==> config.mk <==
export PLATFORM = asap7
export DESIGN_NAME = regfile_wb_arbiter_flat
export DESIGN_NICKNAME = d
export VERILOG_FILES = /design/src/rtl/regfile_wb_arbiter_pkg.sv /design/src/rtl/regfile_wb_arbiter_if.sv /design/src/rtl/regfile_wb_arbiter_fifo.sv /design/src/rtl/regfile_wb_arbiter.sv /design/src/flat_wrapper.sv
export SDC_FILE = /design/constraint.sdc
export NUM_CORES = 1
export LEC_CHECK = 0
export ABC_AREA = 1
export BUFFER_PORTS_ARGS = -buffer_cell BUFx4_ASAP7_75t_R
export CORE_AREA = 1.5 1.5 28.1 28.3
export CORNER = TC
export CTS_CLUSTER_SIZE = 16
export DETAILED_ROUTE_END_ITERATION = 8
export DIE_AREA = 0 0 29.6 29.8
export GPL_TIMING_DRIVEN = 0
export PLACE_DENSITY_LB_ADDON = 0.05
export SYNTH_ARGS = -nofsm -noshare
export SYNTH_HDL_FRONTEND = slang
export SYNTH_SLANG_ARGS = --single-unit
==> constraint.sdc <==
# times in ps, capacitances in fF
create_clock -name clk -period 536 [get_ports clk]
set_input_delay 80.4 -clock clk [delete_from_list [all_inputs] [get_ports clk]]
set_output_delay 80.4 -clock clk [all_outputs]
set_load 1 [all_outputs]
==> src/rtl/regfile_wb_arbiter_pkg.sv <==
// Shared types and helpers for the register-file writeback arbiter.
// Holds the request struct and the one-hot enable decode that skips the zero register.
package regfile_wb_arbiter_pkg;

    localparam int NUM_REGS = 32;
    localparam int REG_W    = 64;
    localparam int ADDR_W   = 5;
    localparam logic [ADDR_W-1:0] ZERO_REG = 5'd31;

    typedef struct packed {
        logic [ADDR_W-1:0] addr;
        logic [REG_W-1:0]  data;
    } wb_req_t;

    function automatic logic [NUM_REGS-1:0] onehot_en(input logic [ADDR_W-1:0] addr);
        logic [NUM_REGS-1:0] en;
        en = '0;
        if (addr != ZERO_REG) en[addr] = 1'b1;
        return en;
    endfunction

endpackage

==> src/rtl/regfile_wb_arbiter_if.sv <==
// Writeback request/response bundle between the two writeback sources and the arbiter.
// master = requester side, slave = arbiter side.
interface regfile_wb_arbiter_if;
    import regfile_wb_arbiter_pkg::*;

    logic                    r0_valid;
    logic                    r0_ready;
    logic [ADDR_W-1:0]       r0_addr;
    logic [REG_W-1:0]        r0_data;
    logic                    r1_valid;
    logic                    r1_ready;
    logic [ADDR_W-1:0]       r1_addr;
    logic [REG_W-1:0]        r1_data;
    logic [NUM_REGS-1:0]     wr_enables;
    logic [REG_W-1:0]        wr_data;
    logic [NUM_REGS-1:0]     busy_mask;

    modport master (
        output r0_valid, r0_addr, r0_data, r1_valid, r1_addr, r1_data,
        input  r0_ready, r1_ready, wr_enables, wr_data, busy_mask
    );

    modport slave (
        input  r0_valid, r0_addr, r0_data, r1_valid, r1_addr, r1_data,
        output r0_ready, r1_ready, wr_enables, wr_data, busy_mask
    );

endinterface

==> src/rtl/regfile_wb_arbiter_fifo.sv <==
// Purpose: strict-FIFO queue of writeback requests, exposing every slot and its valid bit.
// Latency: pushed entry is visible at head the cycle after the push edge.
// Backpressure: push ignored while full (even if popping the same edge); pop ignored while empty.
module regfile_wb_arbiter_fifo
    import regfile_wb_arbiter_pkg::*;
#(
    parameter int DEPTH = 4
) (
    input  logic             clk,
    input  logic             reset,
    input  logic             push,
    input  wb_req_t          push_req,
    input  logic             pop,
    output wb_req_t          head,
    output logic             full,
    output logic             empty,
    output wb_req_t          ent [DEPTH],
    output logic [DEPTH-1:0] ent_vld
);
    localparam int PW = $clog2(DEPTH);

    logic [PW-1:0] rd_ptr;
    logic [PW-1:0] wr_ptr;
    logic [PW:0]   count;
    wb_req_t       mem [DEPTH];
    logic          do_push;
    logic          do_pop;

    assign full    = (count == (PW+1)'(DEPTH));
    assign empty   = (count == '0);
    assign do_push = push & ~full;
    assign do_pop  = pop & ~empty;
    assign head    = mem[rd_ptr];
    assign ent     = mem;

    // Storage needs no reset: slots are only observed through ent_vld.
    always_ff @(posedge clk) begin
        if (do_push) mem[wr_ptr] <= push_req;
    end

    always_ff @(posedge clk or negedge reset) begin
        if (!reset) begin
            rd_ptr  <= '0;
            wr_ptr  <= '0;
            count   <= '0;
            ent_vld <= '0;
        end else begin
            if (do_push) begin
                wr_ptr          <= wr_ptr + 1'b1;
                ent_vld[wr_ptr] <= 1'b1;
            end
            if (do_pop) begin
                rd_ptr          <= rd_ptr + 1'b1;
                ent_vld[rd_ptr] <= 1'b0;
            end
            case ({do_push, do_pop})
                2'b10:   count <= count + 1'b1;
                2'b01:   count <= count - 1'b1;
                default: count <= count;
            endcase
        end
    end

endmodule

==> src/rtl/regfile_wb_arbiter.sv <==
// Purpose: share the register-file write port between EX writeback (r0) and queued load returns (r1).
// Latency: r0 accepted at E writes at E+1; r1 pushed at E writes at E+2 at the earliest.
// Backpressure: r1_ready = queue not full; r0_ready drops only while the aged queue head is forced through.
module regfile_wb_arbiter
    import regfile_wb_arbiter_pkg::*;
#(
    parameter int DEPTH    = 4,
    parameter int MAX_WAIT = 3
) (
    input  logic                 clk,
    input  logic                 reset,
    regfile_wb_arbiter_if.slave  bus
);
    localparam int WW = $clog2(MAX_WAIT + 1);

    wb_req_t             q_head;
    wb_req_t             q_ent [DEPTH];
    logic [DEPTH-1:0]    q_vld;
    logic                q_full;
    logic                q_empty;
    logic [WW-1:0]       wait_cnt;
    logic                force_head;
    logic                grant_r0;
    logic                grant_q;
    logic                r1_push;
    wb_req_t             r1_req;
    logic [NUM_REGS-1:0] wr_enables_q;
    logic [REG_W-1:0]    wr_data_q;
    logic [NUM_REGS-1:0] busy_mask_c;

    assign r1_req.addr = bus.r1_addr;
    assign r1_req.data = bus.r1_data;
    assign r1_push     = bus.r1_valid & ~q_full;

    regfile_wb_arbiter_fifo #(.DEPTH(DEPTH)) u_fifo (
        .clk      (clk),
        .reset    (reset),
        .push     (r1_push),
        .push_req (r1_req),
        .pop      (grant_q),
        .head     (q_head),
        .full     (q_full),
        .empty    (q_empty),
        .ent      (q_ent),
        .ent_vld  (q_vld)
    );

    // A head that has lost MAX_WAIT times takes the port unconditionally.
    assign force_head = ~q_empty & (wait_cnt == WW'(MAX_WAIT));
    assign grant_r0   = bus.r0_valid & ~force_head;
    assign grant_q    = ~q_empty & ~grant_r0;

    assign bus.r0_ready = ~force_head;
    assign bus.r1_ready = ~q_full;

    always_ff @(posedge clk or negedge reset) begin
        if (!reset) begin
            wait_cnt <= '0;
        end else if (q_empty || grant_q) begin
            wait_cnt <= '0;
        end else if (!force_head) begin
            wait_cnt <= wait_cnt + 1'b1;
        end
    end

    always_ff @(posedge clk or negedge reset) begin
        if (!reset) begin
            wr_enables_q <= '0;
            wr_data_q    <= '0;
        end else if (grant_r0) begin
            wr_enables_q <= onehot_en(bus.r0_addr);
            wr_data_q    <= bus.r0_data;
        end else if (grant_q) begin
            wr_enables_q <= onehot_en(q_head.addr);
            wr_data_q    <= q_head.data;
        end else begin
            wr_enables_q <= '0;
        end
    end

    always_comb begin
        busy_mask_c = '0;
        for (int i = 0; i < DEPTH; i++) begin
            if (q_vld[i]) busy_mask_c = busy_mask_c | onehot_en(q_ent[i].addr);
        end
    end

    assign bus.wr_enables = wr_enables_q;
    assign bus.wr_data    = wr_data_q;
    assign bus.busy_mask  = busy_mask_c;

endmodule

==> src/flat_wrapper.sv <==
// flat-port wrapper written by rule: the top's interface ports become plain ports
module regfile_wb_arbiter_flat import regfile_wb_arbiter_pkg::*;
#(
    parameter int DEPTH    = 4,
    parameter int MAX_WAIT = 3
)
  (clk, reset, bus_r0_valid, bus_r0_addr, bus_r0_data, bus_r1_valid, bus_r1_addr, bus_r1_data, bus_r0_ready, bus_r1_ready, bus_wr_enables, bus_wr_data, bus_busy_mask);
  regfile_wb_arbiter_if bus_i ();
  input  logic clk;
  input  logic reset;
  input wire logic [$bits(bus_i.r0_valid)-1:0] bus_r0_valid;
  input wire logic [$bits(bus_i.r0_addr)-1:0] bus_r0_addr;
  input wire logic [$bits(bus_i.r0_data)-1:0] bus_r0_data;
  input wire logic [$bits(bus_i.r1_valid)-1:0] bus_r1_valid;
  input wire logic [$bits(bus_i.r1_addr)-1:0] bus_r1_addr;
  input wire logic [$bits(bus_i.r1_data)-1:0] bus_r1_data;
  output wire logic [$bits(bus_i.r0_ready)-1:0] bus_r0_ready;
  output wire logic [$bits(bus_i.r1_ready)-1:0] bus_r1_ready;
  output wire logic [$bits(bus_i.wr_enables)-1:0] bus_wr_enables;
  output wire logic [$bits(bus_i.wr_data)-1:0] bus_wr_data;
  output wire logic [$bits(bus_i.busy_mask)-1:0] bus_busy_mask;
  assign bus_i.r0_valid = bus_r0_valid;
  assign bus_i.r0_addr = bus_r0_addr;
  assign bus_i.r0_data = bus_r0_data;
  assign bus_i.r1_valid = bus_r1_valid;
  assign bus_i.r1_addr = bus_r1_addr;
  assign bus_i.r1_data = bus_r1_data;
  assign bus_r0_ready = bus_i.r0_ready;
  assign bus_r1_ready = bus_i.r1_ready;
  assign bus_wr_enables = bus_i.wr_enables;
  assign bus_wr_data = bus_i.wr_data;
  assign bus_busy_mask = bus_i.busy_mask;
  regfile_wb_arbiter #(.DEPTH(DEPTH), .MAX_WAIT(MAX_WAIT)) u_core (.clk(clk), .reset(reset), .bus(bus_i));
endmodule
* After elaboration in Yosys (flattened, before gate mapping)
Index checks and enable logic that the tools add are counted.
** Storage, ports and cells
- Bits in registers :: 385
- Word-level logic and storage cells :: 125
- Input bits :: 142
** Operators by class
- Reduce and logical (&&, ||, !) cells :: 13
- $lt $le $gt $ge :: 19
- Bitwise operators :: 18
- Multiplexer cells :: 44
- Equal/unequal tests :: 11
- Add/subtract/negate cells :: 5
** Operator list (count)
- 32-bit 2-to-1 mux :: 15
- 276-bit bitwise mux :: 1
- 69-bit 2-to-1 mux :: 3
- 69-bit binary-select mux with 2-bit select :: 1
- 69-bit demux with 2-bit select :: 1
- 64-bit 2-to-1 mux :: 2
- 32-bit OR :: 3
- 5-bit by 6-bit less-than comparator with 1-bit output (second input constant) :: 6
- 1-bit demux with 5-bit select :: 6
- 5-bit by 1-bit greater-or-equal comparator with 1-bit output (second input constant) :: 6
- 5-bit inequality test (second input constant) :: 6
- 1-bit logical AND :: 9
- 1-bit 2-to-1 mux :: 8
- 4-bit 2-to-1 mux :: 2
- 2-bit by 1-bit adder with 2-bit output (second input constant) :: 3
- 1-bit bitwise AND :: 6
- 3-bit greater-or-equal comparator (second input constant) :: 2
- 2-bit by 3-bit less-than comparator with 1-bit output (second input constant) :: 2
- 2-bit inverter with 3-bit output :: 2
- 3-bit one-hot mux with 2 select lines :: 1
- 4-bit bitwise AND :: 1
- 1-bit demux with 2-bit select :: 2
- 2-bit equality test (second input constant) :: 2
- 2-bit by 1-bit greater-or-equal comparator with 1-bit output (second input constant) :: 2
- 13 further kinds :: 18

* Logic depth before layout (Yosys ltp)
- Word-level depth :: 12
- Gate-level depth with buffers :: 8

* By module
From an unflattened synthesis, not the netlist that was laid out.
** Unflattened totals
- Cell total of the unflattened synthesis :: 2658
- Area, all modules :: 314.913 µm²
** By module, submodules not included
- regfile_wb_arbiter_fifo :: times used 1, cells each 1546, area each 184.699 µm²
- regfile_wb_arbiter :: times used 1, cells each 1112, area each 130.214 µm²

* Least setup slack after synthesis
No wires, ideal clock.
- Kind :: register to register
- Start point :: reg u_core.u_fifo.count[0]
- End point :: reg u_core.u_fifo.ent_vld[0]
- Buffers on the path :: 3
- Stages on the path, launching flop included :: 8
- Arrival time :: 260.3 ps
- Slack :: 256.9 ps
- Period minus slack after synthesis :: 279.1 ps
- Required time :: 517.2 ps
- Library setup time :: 18.8 ps
- Cells stage by stage :: DFFASRHQNx1 > NAND2x2 > OA21x2 > BUFx6f > AND2x4 > BUFx6f > BUFx3 > OA21x2
** On the way
- Longest elaborated chain between the ends :: 9
- Elaborated cells on any way between the ends :: 15
- Classes of those cells :: eq/ne (1); mux (2); bitwise (11); reduce/logical (1)
** RTL lines
- start, declared :: RTL line regfile_wb_arbiter_fifo.sv:24 : logic [PW:0] count;
- start signal, assigned :: RTL line regfile_wb_arbiter_fifo.sv:57 : 2'b10: count <= count + 1'b1;
- start signal, assigned :: RTL line regfile_wb_arbiter_fifo.sv:58 : 2'b01: count <= count - 1'b1;
- start signal, assigned :: RTL line regfile_wb_arbiter_fifo.sv:59 : default: count <= count;
- 3-bit zero test :: RTL line regfile_wb_arbiter_fifo.sv:30 : assign empty = (count == '0);
- 1-bit inverter :: RTL line regfile_wb_arbiter_fifo.sv:32, regfile_wb_arbiter.sv:49, regfile_wb_arbiter.sv:51
- 1-bit bitwise AND :: RTL line regfile_wb_arbiter.sv:49 : assign force_head = ~q_empty & (wait_cnt == WW'(MAX_WAIT));
- 1-bit inverter :: RTL line regfile_wb_arbiter.sv:50 : assign grant_r0 = bus.r0_valid & ~force_head;
- 1-bit bitwise AND :: RTL line regfile_wb_arbiter.sv:50
- 1-bit inverter :: RTL line regfile_wb_arbiter.sv:51 : assign grant_q = ~q_empty & ~grant_r0;
- 1-bit bitwise AND :: RTL line regfile_wb_arbiter.sv:51
- 1-bit bitwise AND :: RTL line regfile_wb_arbiter_fifo.sv:32 : assign do_pop = pop & ~empty;
- 4-bit 2-to-1 mux * :: RTL line regfile_wb_arbiter_fifo.sv:52 : if (do_pop) begin
- end signal, assigned :: RTL line regfile_wb_arbiter_fifo.sv:46 : ent_vld <= '0;
- end signal, assigned by index :: RTL line regfile_wb_arbiter_fifo.sv:50 : ent_vld[wr_ptr] <= 1'b1;
- end signal, assigned by index :: RTL line regfile_wb_arbiter_fifo.sv:54 : ent_vld[rd_ptr] <= 1'b0;
- end, declared :: RTL line regfile_wb_arbiter_fifo.sv:18 : output logic [DEPTH-1:0] ent_vld
Every way passes the cells marked *; elsewhere a longest branch is shown, timed or not.
A chain may end at the register's enable or synchronous reset.

* Final worst setup path
- Start point :: reg u_core.u_fifo.mem (netlist bit u_core.u_fifo.ent[275])
- End point :: out bus_busy_mask[13]
** On the way
- Longest elaborated chain between the ends :: 12
- Elaborated cells on any way between the ends :: 14
- Classes of those cells :: order compare (2); eq/ne (1); mux (7); bitwise (3); reduce/logical (1)
** RTL lines
- start, declared :: RTL line regfile_wb_arbiter_fifo.sv:25 : wb_req_t mem [DEPTH];
- start signal, assigned by index :: RTL line regfile_wb_arbiter_fifo.sv:38 : if (do_push) mem[wr_ptr] <= push_req;
- 5-bit by 6-bit less-than comparator with 1-bit output (implied by the code) or 5-bit by 1-bit greater-or-equal comparator with 1-bit output (tied branches) :: RTL line regfile_wb_arbiter_pkg.sv:18 : if (addr != ZERO_REG) en[addr] = 1'b1;
- 1-bit logical AND (implied by the code) :: RTL line regfile_wb_arbiter_pkg.sv:18
- 1-bit 2-to-1 mux (implied by the code) :: RTL line regfile_wb_arbiter_pkg.sv:18
- 1-bit demux with 5-bit select :: RTL line regfile_wb_arbiter_pkg.sv:18
- 32-bit 2-to-1 mux * :: RTL line regfile_wb_arbiter_pkg.sv:18
- 32-bit 2-to-1 mux * :: RTL line regfile_wb_arbiter.sv:84 : if (q_vld[i]) busy_mask_c = busy_mask_c | onehot_en(q_ent[i].addr);
- 32-bit OR :: RTL line regfile_wb_arbiter.sv:84
- 32-bit 2-to-1 mux * :: RTL line regfile_wb_arbiter.sv:84
- 32-bit OR :: RTL line regfile_wb_arbiter.sv:84
- 32-bit 2-to-1 mux * :: RTL line regfile_wb_arbiter.sv:84
- 32-bit OR :: RTL line regfile_wb_arbiter.sv:84
- 32-bit 2-to-1 mux * :: RTL line regfile_wb_arbiter.sv:84
- end, declared :: RTL line flat_wrapper.sv:21 : output wire logic [$bits(bus_i.busy_mask)-1:0] bus_busy_mask;
Marked as above.

==> impl_metrics.env <==
export IMPL_p_sw_mw=1.89
export IMPL_cts_tree="done"
export IMPL_placed_area_sq_um=320
export IMPL_cpPeakStageDelay_ps=47
export IMPL_finalWeightedCongestion=0.571
export IMPL_skew_ps=11.7
export IMPL_worstPathArrival_ps=348
export IMPL_clk_pin_slew_ps=15
export IMPL_path_cells="BUFx2, INVx1, OR3x1, NOR2x1, OR4x1, BUFx4"
export IMPL_finalCritPeriodShare_pct=80.0
export IMPL_p_int_mw=2.95
export IMPL_dieWidth_um=29.6
export IMPL_io_pin_count=272
export IMPL_timing_final_hold_violations=0
export IMPL_status="finished, final reports clean"
export IMPL_grt_pass1_wl_um=11100
export IMPL_die_h_um=29.8
export IMPL_synth_ff_type="DFFHQNx1"
export IMPL_yosysUniqueCellTypes=30
export IMPL_grtUsageTotal_pct=10.1
export IMPL_cp_max_fo=7
export IMPL_fp_row_count=98
export IMPL_cts_sinks=384
export IMPL_p_per_area_nw_per_um2=14600
export IMPL_remaining_drc_errors=0
export IMPL_clk_insertion_delay_late_ps=100
export IMPL_drt_iter0_drc=371
export IMPL_relSlewSlack_pct=59.1
export IMPL_critPathSlowestCell="DFFHQNx1"
export IMPL_drtPass1Iterations=4
export IMPL_syn_inst=2258
export IMPL_design_area_sq_um=331
export IMPL_netlist_top_cells_count="NOR2x1 (496), INVx1 (430), AO21x1 (309)"
export IMPL_route_vias_total=20500
export IMPL_core_area_sq_um=703
export IMPL_finalWirelength_um=7660
export IMPL_cts_root_buf="BUFx8"
export IMPL_rsz0062_at_grt="false"
export IMPL_avgSynthCellArea_sq_um=0.124
export IMPL_cts_max_path_buffers=3
export IMPL_cts_buffers=27
export IMPL_grt_max_degree=109
export IMPL_die_area_sq_um=882
export IMPL_synth_area_sq_um=281
export IMPL_synth_most_common_cell="NOR2x1"
export IMPL_worstPathRequired_ps=456
export IMPL_grt_pass1_vias=18500
export IMPL_power_frac_comb_pct=48.4
export IMPL_tightest_slew_ps=131
export IMPL_wl_per_cell_um=2.60
export IMPL_start_util_pct=40.0
export IMPL_clock_fmax_ghz=2.33
export IMPL_final_layout_size_suffix_gt1_share_pct=18.3
export IMPL_syn_to_final_growth_pct=18.0
export IMPL_period_minus_slack_ps=429
export IMPL_tns_ps=0
export IMPL_crit_type="flop to primary output"
export IMPL_ant_nets=0
export IMPL_critPathCaptureType="primary output"
export IMPL_start_kind="flop"
export IMPL_cts_htree_levels=1
export IMPL_antennaDiodeCount=0
export IMPL_yosysTopAreaCell="DFFHQNx1"
export IMPL_clockPowerShare_pct=13.8
export IMPL_portBuffers=268
export IMPL_async_flop_share_pct=28.1
export IMPL_yosys_top_cells_area="DFFHQNx1 (29%), NOR2x1 (15%), DFFASRHQNx1 (15%), AO21x1 (9.6%), INVx1 (6.7%)"
export IMPL_nets=2818
export IMPL_netSwitchingFraction_pct=39.0
export IMPL_ys_warnings_count=1
export IMPL_leakagePower_nw=260
export IMPL_yosysSeqAreaShare_pct=43.2
export IMPL_viasPerCell=6.96
export IMPL_cts_setup_buffers=0
export IMPL_holdCritPathClass="primary input to flop"
export IMPL_dpl_hpwl_um=5550
export IMPL_vdd_drop_max_mv=4.34
export IMPL_final_util_pct=47.1
export IMPL_drv_cap=0
export IMPL_grt_overflow=0
export IMPL_synth_seq_cells=384
export IMPL_seqPwrFrac_pct=37.8
export IMPL_synth_top_cell_area_share_pct=28.7
export IMPL_whs_ps=5.69
export IMPL_finalMaxSlewViolations=0
export IMPL_finalSetupViolCount=0
[metal layers]
layer  wire length [um]  up-vias  GRT usage [%]
M7                    0        -              0
M6                    1        0              0
M5                  295        4           2.43
M4                  695      209           2.79
M3                 3570     1088           20.2
M2                 3100    11300           24.1
M1                    -     7855              -
[flip-flops by register name, indices dropped and copies added (netlist names)]
name	cells
u_core.u_fifo.rd_ptr	2
u_core.u_fifo.ent	276
u_core.bus.wr_data	64
u_core.u_fifo.ent_vld	4
u_core.u_fifo.count	3
u_core.wait_cnt	2
u_core.u_fifo.wr_ptr	2
u_core.bus.wr_enables	31
[placed cells by master, fill, tap and decap left out, drive strengths merged]
cell / instances
NOR2: 496
BUF: 467
INV: 434
AO21: 309
DFFHQN: 276
DFFASRHQN: 108
TIEHI: 108
AOI22: 96
OAI21: 71
AO22: 64
NAND2: 64
OR3: 50
AND3: 41
NAND3: 38
OR4: 31
AOI21: 15
AND2: 11
OA21: 5
XOR2: 4
TIELO: 2
OA211: 1
OAI22: 1
NOR3: 1
[logic make-up after synthesis]
group,count (synthesis),share of synthesized area (%)
XOR/XNOR,4,0.228
AND/OR/NAND/NOR,732,24.0
other,2,0.0311
AO/OA/AOI/OAI,562,21.4
flip-flops,384,43.2
buffers and inverters,574,11.0
[power by group through the flow]
stage               clock, mW  combinational [mW]  sequential [mW]
finish                  0.667                2.34             1.83
CTS                     0.676                2.35             1.83
global route            0.701                2.46             1.86
global placement            0                2.33             1.85
detailed placement          0                2.34             1.86
floorplan                   0                1.82             1.82
[critical path, delay by kind of cell (launching register included)]
family                 cells  cell delay, ps
AND/OR/NAND/NOR            3             101
flip-flops                 1              47
buffers and inverters      3              98
[metrics by stage]
stage / power, mW / instances / worst slack (ps)
6_report: 4.84 / 2939 / 107
5_1_grt: 5.02 / 2939 / 94.5
4_1_cts: 4.86 / 2931 / 106
3_5_place_dp: 4.20 / 2880 / 171
3_3_place_gp: 4.18 / 2880 / 173
2_1_floorplan: 3.64 / 2366 / 257
[area by class of cell]
type / count / area (sq um)
fillers: 3777 / 372
multi-input cells: 1298 / 128
flip-flops and latches: 384 / 121
repair buffers: 281 / 28.9
inverters: 433 / 19.0
plain buffers: 141 / 12.0
clock buffers: 45 / 9.54
well taps: 246 / 7.17
tie cells: 110 / 4.81
clock inverters: 1 / 0.146
[worst paths after layout]
kind / cells after the start / slack (ps) / end / from
hold reg to reg: 1 / 58 / u_core.wait_cnt[1] / u_core.wait_cnt[1]
min in group asynchronous: 2 / 8 / u_core.bus.wr_data[21] / reset
setup / recovery: 6 / 107 / bus_busy_mask[13] / u_core.u_fifo.ent[275]
hold / removal: 3 / 6 / u_core.bus.wr_data[36] / bus_r0_data[36]
setup reg to reg: 7 / 163 / u_core.bus.wr_data[44] / u_core.u_fifo.count[0]
max in group asynchronous: 4 / 369 / u_core.bus.wr_data[51] / reset
[repair_timing]
| action | in CTS | in global routing |
|---|---|---|
| resized for setup | 0 | 0 |
| hold endpoints to repair | 5 | 18 |
| hold buffers | 5 | 6 |
No activity file was read; power rests on OpenSTA's default activity.
